==> src/rtl/dual_port_arb.sv <==
// Round-robin arbiter sharing RAM port A between NREQ requesters.
// It adds byte-enable writes by doing an internal read-modify-write and returns tagged read data.
module dual_port_arb #(
    parameter int NREQ = 4,
    parameter int AW   = 5,
    parameter int DW   = 32
) (
    input  logic                 clock,
    input  logic                 reset,
    input  logic [NREQ-1:0]      req,
    input  logic [NREQ-1:0]      we,
    input  logic [NREQ*AW-1:0]   addr,
    input  logic [NREQ*DW-1:0]   wdata,
    input  logic [NREQ*4-1:0]    be,
    output logic [NREQ-1:0]      ack,
    output logic [NREQ-1:0]      rvalid,
    output logic [DW-1:0]        rdata,
    output logic [AW-1:0]        ram_addr,
    output logic [DW-1:0]        ram_data,
    output logic                 ram_wren,
    input  logic [DW-1:0]        ram_q
);

    localparam int IW = (NREQ > 1) ? $clog2(NREQ) : 1;

    typedef enum logic [1:0] {IDLE, WR, RD, RDQ} state_t;

    state_t          state, state_d;
    logic [IW-1:0]   ptr, ptr_d;
    logic [IW-1:0]   cur_idx, cur_idx_d;
    logic            cur_we, cur_we_d;
    logic [DW-1:0]   cur_wdata, cur_wdata_d;
    logic [3:0]      cur_be, cur_be_d;

    logic [NREQ-1:0] ack_d, rvalid_d;
    logic [DW-1:0]   rdata_d, ram_data_d;
    logic [AW-1:0]   ram_addr_d;
    logic            ram_wren_d;

    logic [AW-1:0]   addr_a  [NREQ];
    logic [DW-1:0]   wdata_a [NREQ];
    logic [3:0]      be_a    [NREQ];

    logic [IW-1:0]   win;
    logic [IW:0]     cand;
    logic            found;
    logic [DW-1:0]   merged;

    for (genvar g = 0; g < NREQ; g++) begin : g_split
        assign addr_a[g]  = addr[g*AW +: AW];
        assign wdata_a[g] = wdata[g*DW +: DW];
        assign be_a[g]    = be[g*4 +: 4];
    end

    // Search starts at the pointer and wraps, so the first hit is the round-robin winner.
    always_comb begin
        found = 1'b0;
        win   = ptr;
        cand  = '0;
        for (int i = 0; i < NREQ; i++) begin
            cand = {1'b0, ptr} + (IW+1)'(i);
            if (cand >= (IW+1)'(NREQ)) cand = cand - (IW+1)'(NREQ);
            if (!found && req[cand[IW-1:0]]) begin
                found = 1'b1;
                win   = cand[IW-1:0];
            end
        end
    end

    always_comb begin
        merged = ram_q;
        for (int k = 0; k < 4; k++) begin
            if (cur_be[k]) merged[8*k +: 8] = cur_wdata[8*k +: 8];
        end
    end

    always_comb begin
        // NOTE: every value driven here gets a default first, so no latch can be inferred.
        state_d     = state;
        ptr_d       = ptr;
        cur_idx_d   = cur_idx;
        cur_we_d    = cur_we;
        cur_wdata_d = cur_wdata;
        cur_be_d    = cur_be;
        ack_d       = '0;
        rvalid_d    = '0;
        rdata_d     = rdata;
        ram_addr_d  = ram_addr;
        ram_data_d  = ram_data;
        ram_wren_d  = 1'b0;

        unique case (state)
            IDLE: begin
                if (found) begin
                    cur_idx_d   = win;
                    cur_we_d    = we[win];
                    cur_wdata_d = wdata_a[win];
                    cur_be_d    = be_a[win];
                    ptr_d       = (win == IW'(NREQ-1)) ? '0 : win + 1'b1;
                    ack_d[win]  = 1'b1;
                    ram_addr_d  = addr_a[win];
                    if (we[win] && be_a[win] == 4'hF) begin
                        ram_data_d = wdata_a[win];
                        ram_wren_d = 1'b1;
                        state_d    = WR;
                    end else if (we[win] && be_a[win] == 4'h0) begin
                        state_d = WR;
                    end else begin
                        state_d = RD;
                    end
                end
            end
            WR:  state_d = IDLE;
            RD:  state_d = RDQ;
            RDQ: begin
                // A write that reached RDQ is partial: merge and write back.
                if (cur_we) begin
                    ram_data_d = merged;
                    ram_wren_d = 1'b1;
                    state_d    = WR;
                end else begin
                    rdata_d           = ram_q;
                    rvalid_d[cur_idx] = 1'b1;
                    state_d           = IDLE;
                end
            end
            default: state_d = IDLE;
        endcase
    end

    always_ff @(posedge clock or posedge reset) begin
        if (reset) begin
            state     <= IDLE;
            ptr       <= '0;
            cur_idx   <= '0;
            cur_we    <= 1'b0;
            cur_wdata <= '0;
            cur_be    <= '0;
            ack       <= '0;
            rvalid    <= '0;
            rdata     <= '0;
            ram_addr  <= '0;
            ram_data  <= '0;
            ram_wren  <= 1'b0;
        end else begin
            // NOTE: non-blocking so every register updates from the same pre-edge values.
            state     <= state_d;
            ptr       <= ptr_d;
            cur_idx   <= cur_idx_d;
            cur_we    <= cur_we_d;
            cur_wdata <= cur_wdata_d;
            cur_be    <= cur_be_d;
            ack       <= ack_d;
            rvalid    <= rvalid_d;
            rdata     <= rdata_d;
            ram_addr  <= ram_addr_d;
            ram_data  <= ram_data_d;
            ram_wren  <= ram_wren_d;
        end
    end

endmodule

==> config.mk <==
export PLATFORM = ihp-sg13g2
export DESIGN_NAME = dual_port_arb
export DESIGN_NICKNAME = d
export VERILOG_FILES = /design/src/rtl/dual_port_arb.sv
export SDC_FILE = /design/constraint.sdc
export NUM_CORES = 1
export LEC_CHECK = 0
export CORE_MARGIN = 18
export CORE_UTILIZATION = 48
export DETAILED_ROUTE_END_ITERATION = 7
export DONT_BUFFER_PORTS = 1
export PLACE_DENSITY = 0.8
export RECOVER_POWER = 50
export SLEW_MARGIN = 20
export SYNTH_ARGS = -nofsm -noshare
export SYNTH_HDL_FRONTEND = slang
export SYNTH_SLANG_ARGS = --single-unit
==> constraint.sdc <==
create_clock -name clock -period 2.3 [get_ports clock]
set_input_delay 0.23 -clock clock [delete_from_list [all_inputs] [get_ports clock]]
set_output_delay 0.23 -clock clock [all_outputs]
set_load 0.005 [all_outputs]
# ---- After elaboration in Yosys (flattened, before gate mapping)
# Index checks and enable logic that the tools add are counted.
# Widths: inputs -> output; s select.
dict set report op_classes {
  n_addsub 8
  order_cmp 13
  eq_ne 8
  mux 57
  bitwise_logic 2
  reduce_logical 16
}
# cell n
set op_table {}
lappend op_table {{$mux 32} 5}
lappend op_table {{$bmux 32 s2} 1}
lappend op_table {{$pmux 32 s2} 1}
lappend op_table {{$mux 8} 4}
lappend op_table {{$mux 2} 12}
lappend op_table {{$mux 4} 6}
lappend op_table {{$lt 2x3->1 const B} 6}
lappend op_table {{$mux 1} 15}
lappend op_table {{$ge 3x3->1 const B} 4}
lappend op_table {{$bmux 1 s2} 5}
lappend op_table {{$bmux 5 s2} 1}
lappend op_table {{$mux 5} 2}
lappend op_table {{$bmux 4 s2} 1}
lappend op_table {{$pmux 2 s4} 1}
lappend op_table {{$sub 2x1->2 const B} 4}
lappend op_table {{$logic_and 1x1->1} 7}
lappend op_table {{$add 2x2->3 const B} 2}
lappend op_table {{$eq 2x2->1 const B} 3}
lappend op_table {{$ne 2x2->1 const B} 3}
lappend op_table {{$demux 1 s2} 2}
lappend op_table {{$eq 4x4->1 const B} 1}
lappend op_table {{$ge 2x1->1 const B} 2}
lappend op_table {{$logic_not 4->1} 1}
lappend op_table {{$reduce_and 2->1} 2}
lappend op_table {{11 further kinds} 13}
dict set report totals {
  reg_bits 121
  inputBits 206
  out_inout_bits 78
  wordCells 116
}

# ---- Longest topological paths before layout
# Gate-level depths: netlist of run 1.
dict set report depth {
  depth_word 24
  ltp_mapped 13
  mapped_depth_nobuf 8
}

# ---- Worst setup path after synthesis of run 1
# OpenSTA, ideal clock, no wires.
dict set report synth_timing {
  path_type {input-to-reg}
  start {input port req[3]}
  end {register ram_data[0]}
  setup_ps 138
  arrival_time_ps 1483
  t_required_ps 2162
  setup_slack_ps 679
  path_stages 12
  path_buffers 5
  cell_sequence {buf_8 > or3_1 > nand4_1 > buf_4 > nand2_2 > buf_8 > mux4_1 > nor2b_1 > a22oi_1 > buf_4 > buf_16 > a221oi_1}
}
dict set report synth_between {
  elab_chain_cells 20
  elab_cells_between_ends 39
  classes_between {eq/ne: 3; mux: 27; bitwise: 1; reduce/logical: 8}
}
# item line
set synth_lines {}
lappend synth_lines {{from (decl)} 10} ;# input logic [NREQ-1:0] req,
lappend synth_lines {{$bmux 1 s2} 63} ;# if (!found && req[cand[IW-1:0]]) begin
lappend synth_lines {{$mux 1 (not written as such)} 63}
lappend synth_lines {{$mux 1} 63}
lappend synth_lines {{$logic_not 1->1} 63}
lappend synth_lines {{$logic_and 1x1->1} 63}
lappend synth_lines {{$mux 1} 63}
lappend synth_lines {{$logic_not 1->1} 63}
lappend synth_lines {{$logic_and 1x1->1} 63}
lappend synth_lines {{(+3 left out)} n/a}
lappend synth_lines {{$mux 2} 63}
lappend synth_lines {{$not 2->3 (not written as such)} {102, 103}}
lappend synth_lines {{$bmux 4 s2} 102} ;# if (we[win] && be_a[win] == 4'hF) begin
lappend synth_lines {{$mux 4 (not written as such) (2 in a row)} 102}
lappend synth_lines {{$eq 4x4->1} 102}
lappend synth_lines {{$logic_and 1x1->1} 102}
lappend synth_lines {{$ne 2x2->1 (no line)} n/a}
lappend synth_lines {{$reduce_and 4->1 (no line)} n/a}
lappend synth_lines {{to (signal assigned)} 157} ;# ram_data <= ram_data_d;
lappend synth_lines {{to (decl)} 19} ;# output logic [DW-1:0] ram_data,
# Several ways; a longest one is shown, not always the timed one. The select of a mux whose other input is x is not followed.
# A chain may end at the register's enable or synchronous reset.

# ---- Final worst setup path of run 1
dict set report layout_timing {
  start {register ptr[0]}
  end {register ram_data[12]}
}
dict set report layout_between {
  elab_chain_cells 22
  elab_cells_between_ends 54
  classes_between {add/sub: 7; order compare: 4; eq/ne: 3; mux: 31; bitwise: 1; reduce/logical: 8}
}
# item line
set layout_lines {}
lappend layout_lines {{from (decl)} 29} ;# logic [IW-1:0] ptr, ptr_d;
lappend layout_lines {{from (signal assigned)} 148} ;# ptr <= ptr_d;
lappend layout_lines {{branches (longest 22 deep; another with $add 2x1->3)} n/a}
# Parallel ways; which one is timed is not known. The select of a mux whose other input is x is not followed.

==> reports/qor.csv, run 1 <==
metric,value,unit
initial_core_util,48.7,%
synth_cells,530,
dr_wl_metal4,986,um
critical_path_required,2.53,ns
route.vias.total,4837,
ys_seq_elements,121,
slew_headroom,85.1,%
yosys.area.top_type,dfrbpq_1,
drt-metal2-wl,15.6,mm
placementRows,41,
fillers,1176,
setup-violations-final,0,
syn_area,11800,um^2
wl,28.8,mm
clk_latency,0.37,ns
post_drt_wl_per_cell,45.0,um
dpl-instance-area,11800,um^2
synth_fp_nets,736,
cp-end-kind,register,
n_antenna_cell,0,
grt_max_degree,17,
crit_fanout,8,
cap_violations,0,
htreeDepth,5,
dieArea,37200,um^2
max_slew.worst_pin.slew,0.373,ns
finClkSkew,0.00779,ns
grtUsageTotal,10.1,%
hold_viol_final,0,
worstSetupPathType,reg2reg,
slew_viol_final,0,
synth_area_per_cell,22.3,um^2
metal3_length,12.2,mm
synth_top_area_share,50.2,%
fin_tns_setup,0,ns
overflow,0,
die_w,193,um
cts_made_buffers,49,
synthTopCellsByArea,"dfrbpq_1, mux2_1, mux4_1, a221oi_1, nor2_1",
viasPerCell,7.56,
drv_fanout,1,
cts.clk_slew.worst_paths,0.02,ns
antenna_found_initial,0,
min_period,2.07,ns
violations,fanout limit,
cp-start-kind,register,
core_area,24300,um^2
layout_commonest_cell,dfrbpq_1,
finalNetCount,841,
cp.arrival,2.30,ns
ios,284,
yosysWarnings,1,
hold_path.class,in2reg,
grt_setup_unrepaired,no,
post-route-period-util,90.1,%
grt_pass1_wl,41.0,mm
synthToLayoutAreaGrowth,16.9,%
fmax,483,MHz
fin_area,13800,um^2
cts_buffer_depth,3,
p_per_area,776,nW/um^2
place_congestion,0.641,
p_total,10700,uW
drt.antenna.violating_nets,0,
power_leakage,0.774,uW
grt_pass1_vias,5017,
cts_root_buffer,buf_8,
drc,0,
synth.distinct_cells,31,
firstDrtPassIters,4,
fp.dieH,193,um
layout_common_cells,"dfrbpq_1, mux2_1, nor2_1",
status,finished with violations,
taps,0,
drt_iter0_markers,341,
drive_above_1_share,9.38,%
dpl.hpwl,22.6,mm
irDropWorstVdd,17.4,mV
yosysSeqAreaShare,50.2,%
cts_sinks,121,
io_buffers,0,
tritoncts,done,
## stage by stage
step           setup WS, ns  hold WS (ns)  instances  utilization [%]
6_report              0.228        0.0208        640             57.0
5_1_grt              0.0761      0.000134        640             57.0
4_1_cts               0.237       0.00227        638             56.9
3_5_place_dp          0.249         0.280        551             48.5
3_3_place_gp          0.365         0.275        551             48.5
2_1_floorplan         0.679         0.260        530                -
## timing repair
action / CTS / global route
setup buffers: 0 / 2
hold buffers: 31 / 0
resized for setup: 0 / 0
setup endpoints to repair: 0 / 1
hold endpoints to repair: 31 / 0
## sequential cells by signal, indices dropped and copies added, names as in the netlist
name	count
ack	4
cur_be	4
cur_idx	2
cur_wdata	32
cur_we	1
ptr	2
ram_addr	5
ram_data	32
ram_wren	1
rdata	32
rvalid	4
state	2
## metal layers
metal,part of all wire [%],global-route usage [%],vias up
Metal1,-,-,2288
Metal3,42,15.3,192
Metal2,54,26.0,2351
Metal5,0.25,0,-
Metal4,3.4,0.264,6
## final timing paths
path                                       start                   endpoint  slack (ns)  cells after the start
max                           ptr[0]$_DFFE_PP0P_   ram_data[12]$_DFFE_PP0P_        0.23                     11
min                                    ram_q[24]      rdata[24]$_DFFE_PP0P_        0.02                      1
max reg2reg                   ptr[0]$_DFFE_PP0P_   ram_data[12]$_DFFE_PP0P_        0.23                     11
min reg2reg                cur_be[0]$_DFFE_PP0P_      cur_be[0]$_DFFE_PP0P_        0.29                      2
max in group asynchronous                  reset  cur_wdata[23]$_DFFE_PP0P_        1.31                      4
min in group asynchronous                  reset       rdata[6]$_DFFE_PP0P_        0.23                      1
## kinds of logic (layout without fill, tap and decap cells)
family                 Yosys count  after routing  synth area share (%)
buffers and inverters           89            199                  6.79
multiplexers                   140            140                  27.9
AO/OA/AOI/OAI                   59             59                  6.34
flip-flops                     121            121                  50.2
XOR/XNOR                         1              1                 0.123
AND/OR/NAND/NOR                120            120                  8.67
## where the power goes
part,switching [uW],total (uW),internal (uW)
registers,513,4790,4270
clock network,833,2900,2070
logic,1310,3040,1730
total,2650,10700,8070
## critical path, cell delays in order, from the launching register on
cell	delay, ns
dfrbpq_1	0.21
nand2b_1	0.12
o21ai_1	0.07
a21oi_1	0.18
buf_1	0.18
a221oi_1	0.11
nand2b_2	0.17
nor4_2	0.21
and2_1	0.25
buf_1	0.18
buf_2	0.16
a221oi_1	0.10
## synthesized netlist by cell type (all sizes together)
cell / n
a221oi: 37
nand2: 11
and4: 1
or3: 2
inv: 42
nand3b: 1
and3: 6
mux4: 38
nor3: 6
o21ai: 13
a22oi: 1
buf: 47
nand3: 4
and2: 6
a21oi: 5
mux2: 102
dfrbpq: 121
a21o: 3
nand4: 6
nor4: 2
xnor2: 1
nor2b: 1
nand2b: 7
nor2: 67
## final cells by class
| class | instances | area, um^2 | area share, % |
|---|---|---|---|
| multi-input combinational | 320 | 5090 | 36.8 |
| sequential | 121 | 5930 | 42.9 |
| clock inverter | 7 | 38.1 | 0.276 |
| clock buffer | 49 | 1500 | 10.9 |
| timing repair buffer | 101 | 1030 | 7.47 |
| inverter | 42 | 229 | 1.65 |
No activity file was read; power rests on OpenSTA's default activity.
==> inputs of run 2 (changes only) <==
--- a/config.mk
+++ b/config.mk
@@ -5,11 +5,14 @@
 export SDC_FILE = /design/constraint.sdc
 export NUM_CORES = 1
 export LEC_CHECK = 0
+export CELL_PAD_IN_SITES_DETAIL_PLACEMENT = 1
+export CELL_PAD_IN_SITES_GLOBAL_PLACEMENT = 1
 export CORE_MARGIN = 18
-export CORE_UTILIZATION = 48
+export CORE_UTILIZATION = 45
 export DETAILED_ROUTE_END_ITERATION = 7
 export DONT_BUFFER_PORTS = 1
-export PLACE_DENSITY = 0.8
+export HOLD_SLACK_MARGIN = 0.06
+export PLACE_DENSITY = 0.9
 export RECOVER_POWER = 50
 export SLEW_MARGIN = 20
 export SYNTH_ARGS = -nofsm -noshare
==> reports/qor.csv, run 2 (same netlist as run 1, synthesis figures left out) <==
metric,value,unit
status,finished with violations,
crit_chain,"nand2b_1, o21ai_1, a21oi_1, buf_1, a221oi_1, nand2b_2, nor4_2, and2_2, buf_2, buf_1, a221oi_1",
whs_path_depth,3,
layout_commonest_cell,dfrbpq_1,
fmax,479,MHz
drt_iter0_markers,273,
r2r_end,ram_data[30]$_DFFE_PP0P_,
placementRows,42,
hold_path.class,in2reg,
fp.dieH,198,um
core_area,25700,um^2
cp.depth,11,
cp-start-kind,register,
critPathTopFamily,simple AND/OR/NAND/NOR gates,
crit_end,ram_data[30]$_DFFE_PP0P_,
crit_fanout,8,
dpl.hpwl,24.0,mm
fin_area,13900,um^2
grtUsageTotal,10.4,%
min_period,2.09,ns
dieArea,39200,um^2
io_buffers,0,
htreeDepth,5,
ios,284,
ff2ff_setup_slack,0.21,ns
cts_made_buffers,49,
drc,0,
clk_latency,0.37,ns
grt_pass1_vias,5241,
slew_headroom,83.3,%
hold_viol_final,0,
place_congestion,0.665,
cp-end-kind,register,
cts.clk_slew.worst_paths,0.02,ns
critPathBufInv,3,
setup-violations-final,0,
post_drt_wl_per_cell,47.7,um
initial_core_util,46.0,%
taps,0,
overflow,0,
final_cells,649,
p_total,10800,uW
power_leakage,0.793,uW
p_per_area,775,nW/um^2
n_antenna_cell,0,
finClkSkew,0.0102,ns
antenna_found_initial,0,
dp_cells,552,
slowest_delay,0.23,ns
cap_violations,0,
finalNetCount,850,
violations,fanout limit,
cts_sinks,121,
top_regs,"cur_wdata x32, ram_data x32, rdata x32",
synthToLayoutAreaGrowth,17.9,%
route.vias.total,4851,
critical_path_required,2.53,ns
wl,30.9,mm
viasPerCell,7.47,
cp_slowest_cell,nor4_2,
tritoncts,done,
irDropWorstVdd,6.15,mV
drt.antenna.violating_nets,0,
drive_above_1_share,9.40,%
firstDrtPassIters,4,
max_slew.worst_pin.slew,0.418,ns
dpl-instance-area,11800,um^2
crit-reg2reg-launch,ptr[0]$_DFFE_PP0P_,
cp.arrival,2.32,ns
setup.worst_path.start,ptr[0]$_DFFE_PP0P_,
grt_pass1_wl,44.8,mm
die_w,198,um
grt_max_degree,17,
slew_viol_final,0,
fin_tns_setup,0,ns
cts_root_buffer,buf_8,
grt_setup_unrepaired,no,
worstSetupPathType,reg2reg,
cts_buffer_depth,3,
reg2reg_depth,11,
drv_fanout,1,
layout_common_cells,"dfrbpq_1, mux2_1, buf_1",
post-route-period-util,90.7,%
## run 2: cell count changes in the layout (fill, tap and decap cells not counted), sizes merged
| cell | before | now |
|---|---|---|
| dlygate4sd3 | 31 | 36 |
| buf | 119 | 123 |
## run 2: worst min-delay path by stage
stage	start	to
3_5_place_dp	state[0]$_DFFE_PP0P_	state[1]$_DFFE_PP0P_
6_report	ram_q[31]	ram_data[31]$_DFFE_PP0P_
4_1_cts	ram_q[3]	ram_data[3]$_DFFE_PP0P_
2_1_floorplan	cur_idx[1]$_DFFE_PP0P_	rvalid[0]$_DFF_PP0_
5_1_grt	ram_q[11]	ram_data[11]$_DFFE_PP0P_
3_3_place_gp	cur_be[0]$_DFFE_PP0P_	cur_be[0]$_DFFE_PP0P_
## run 2: power breakdown
| group | switching [uW] | internal [uW] |
|---|---|---|
| sequential | 525 | 4270 |
| combinational | 1360 | 1740 |
| clock | 834 | 2070 |
## run 2: worst register-to-register path, stage by stage, from the launching register on
cell and delay, ns:
dfrbpq_1 0.22, nand2b_1 0.14, o21ai_1 0.06, a21oi_1 0.21, buf_1 0.18, a221oi_1 0.11, nand2b_2 0.15, nor4_2 0.23
and2_2 0.22, buf_2 0.13, buf_1 0.19, a221oi_1 0.11
## run 2: cell type report
type	count	area, um^2
flip-flops and latches	121	5930
repair buffers	110	1150
multi-input cells	320	5090
inverters	42	229
clock inverters	7	38.1
fillers	1508	11700
clock buffers	49	1500
## run 2: metrics by stage
stage          worst slack [ns]  hold slack, ns  util, %
2_1_floorplan             0.679           0.260        -
3_3_place_gp              0.238           0.280     45.8
3_5_place_dp              0.122           0.292     45.8
4_1_cts                   0.109          0.0616     53.9
5_1_grt                  0.0170          0.0659     54.3
6_report                  0.214          0.0805     54.3
## run 2: repair_timing
action                     CTS  global route
gates resized for setup      0             3
hold endpoints to repair    34             3
hold buffers                33             3
setup buffers                0             5
setup endpoints to repair    0            28
## run 2: routing by layer
metal	track usage, %	wire length, um	share of wire [%]
Metal3	15.4	13100	42
Metal4	0.351	939	3.0
Metal2	27.2	16900	55
Metal5	0	0	0
==> inputs of run 3 (changes only) <==
--- a/config.mk
+++ b/config.mk
@@ -8,11 +8,11 @@
 export CELL_PAD_IN_SITES_DETAIL_PLACEMENT = 1
 export CELL_PAD_IN_SITES_GLOBAL_PLACEMENT = 1
 export CORE_MARGIN = 18
-export CORE_UTILIZATION = 45
+export CORE_UTILIZATION = 30
 export DETAILED_ROUTE_END_ITERATION = 7
 export DONT_BUFFER_PORTS = 1
 export HOLD_SLACK_MARGIN = 0.06
-export PLACE_DENSITY = 0.9
+export PLACE_DENSITY = 0.67
 export RECOVER_POWER = 50
 export SLEW_MARGIN = 20
 export SYNTH_ARGS = -nofsm -noshare
==> reports/qor.csv, run 3 (same netlist as run 1, synthesis figures left out) <==
metric,value,unit
dieArea,55000,um^2
irDropWorstVdd,4.74,mV
grt_pass1_vias,5250,
antenna_found_initial,0,
layout_commonest_cell,dfrbpq_1,
hold_viol_final,0,
crit_fanout,8,
drc,0,
violations,fanout limit,
post-route-period-util,93.3,%
wl,32.1,mm
max_slew.worst_pin.slew,0.439,ns
dp_cells,554,
cap_violations,0,
post_drt_wl_per_cell,49.6,um
finalNetCount,849,
ios,284,
setup-violations-final,0,
clkPwrFrac,26.9,%
slowest_delay,0.26,ns
initial_core_util,30.4,%
drive_above_1_share,9.57,%
fmax,466,MHz
drv_fanout,1,
p_comb_share,28.7,%
cp_slowest_cell,dfrbpq_1,
layout_common_cells,"dfrbpq_1, mux2_1, buf_1",
viasPerCell,7.33,
p_int,8080,uW
power_leakage,1.62,uW
io_buffers,0,
grtUsageTotal,7.58,%
fin_tns_setup,0,ns
hold_path.class,in2reg,
switchingPower,2700,uW
setup_ws,0.154,ns
min_period,2.15,ns
cp.arrival,2.35,ns
gr-usage-metal4,0.159,%
fin_area,13900,um^2
placementRows,52,
place_congestion,0.631,
synthToLayoutAreaGrowth,17.8,%
worstSetupPathType,reg2reg,
slew_viol_final,0,
fillers,2549,
top_regs,"cur_wdata x32, ram_data x32, rdata x32",
crit_chain,"a21oi_1, o21ai_1, buf_1, a221oi_1, nand2b_1, nor4_2, a22oi_1, buf_8, buf_2, buf_1, a221oi_1",
cts_buffer_depth,3,
holdWs,0.0870,ns
cts_made_buffers,49,
route.vias.total,4751,
cp-start-kind,register,
cts_sinks,121,
tritoncts,done,
dpl-instance-area,11800,um^2
finClkSkew,0.0121,ns
die_w,234,um
core_area,38900,um^2
cp-end-kind,register,
status,finished with violations,
grt_use_metal3,12.3,%
cts_root_buffer,buf_8,
drt_iter0_markers,194,
critical_path_required,2.50,ns
drt.antenna.violating_nets,0,
grtUsagemetal2,18.5,%
fp.dieH,234,um
grt_max_degree,17,
taps,0,
cts.clk_slew.worst_paths,0.03,ns
busiest_layer,Metal2,
p_per_area,775,nW/um^2
netSwitchingFraction,25.0,%
clk_latency,0.37,ns
dpl.hpwl,25.1,mm
pwr-share-seq,44.5,%
slew_headroom,82.5,%
grt_pass1_wl,45.8,mm
htreeDepth,5,
firstDrtPassIters,4,
n_antenna_cell,0,
final_cells,648,
dp_slack,0.0929,ns
overflow,0,
## run 3: changes by cell type in the layout (fill, tap and decap cells not counted), sizes merged
cell / previous run / this run
dlygate4sd3: 36 / 34
buf: 123 / 124
## run 3: timing repair
item / CTS / global route
gates resized for setup: 0 / 4
setup buffers: 0 / 4
setup endpoints to repair: 0 / 7
endpoints found under the hold margin: 33 / 2
hold buffers: 32 / 2
## run 3: worst max-delay path, delay by kind of cell, from the launching register on
family / cells / cell delay [ns]
buffers and inverters: 4 / 0.56
AOI/OAI and AO/OA: 5 / 0.79
DFF: 1 / 0.26
and+or+nand+nor: 2 / 0.36
## run 3: cell type report
cell class	count	area (um^2)	area share (%)
inverter	42	229	1.64
sequential	121	5930	42.6
clock buffer	49	1500	10.8
multi-input combinational	320	5090	36.6
timing repair buffer	109	1130	8.09
clock inverter	7	38.1	0.274
## run 3: path summary, 6_finish.rpt
check	startpoint	endpoint	slack (ns)	depth (start not counted)
max reg2reg	ptr[1]$_DFFE_PP0P_	ram_data[4]$_DFFE_PP0P_	0.15	11
max	ptr[1]$_DFFE_PP0P_	ram_data[4]$_DFFE_PP0P_	0.15	11
min	ram_q[26]	ram_data[26]$_DFFE_PP0P_	0.09	3
max in group asynchronous	reset	cur_wdata[2]$_DFFE_PP0P_	1.29	4
min reg2reg	cur_idx[1]$_DFFE_PP0P_	rvalid[0]$_DFF_PP0_	0.30	1
min in group asynchronous	reset	ram_data[13]$_DFFE_PP0P_	0.23	1
## run 3: routing by layer
| metal | routed length, um | up-vias |
|---|---|---|
| Metal1 | - | 2300 |
| Metal2 | 16900 | 2358 |
| Metal3 | 14600 | 91 |
| Metal4 | 605 | 2 |
| Metal5 | 11 | - |
## run 3: power by group through the flow
stage	Sequential, uW	Clock [uW]	Combinational (uW)
2_1_floorplan	4550	0	2600
3_3_place_gp	4810	0	2980
3_5_place_dp	4840	0	3060
4_1_cts	4830	2930	3120
5_1_grt	4890	3050	3380
6_report	4790	2900	3090
## run 3: metrics by stage
stage               util [%]  total power, uW
floorplan                  -             7150
global placement        30.3             7790
detailed placement      30.3             7910
CTS                     35.6            10900
global route            35.8            11300
finish                  35.8            10800
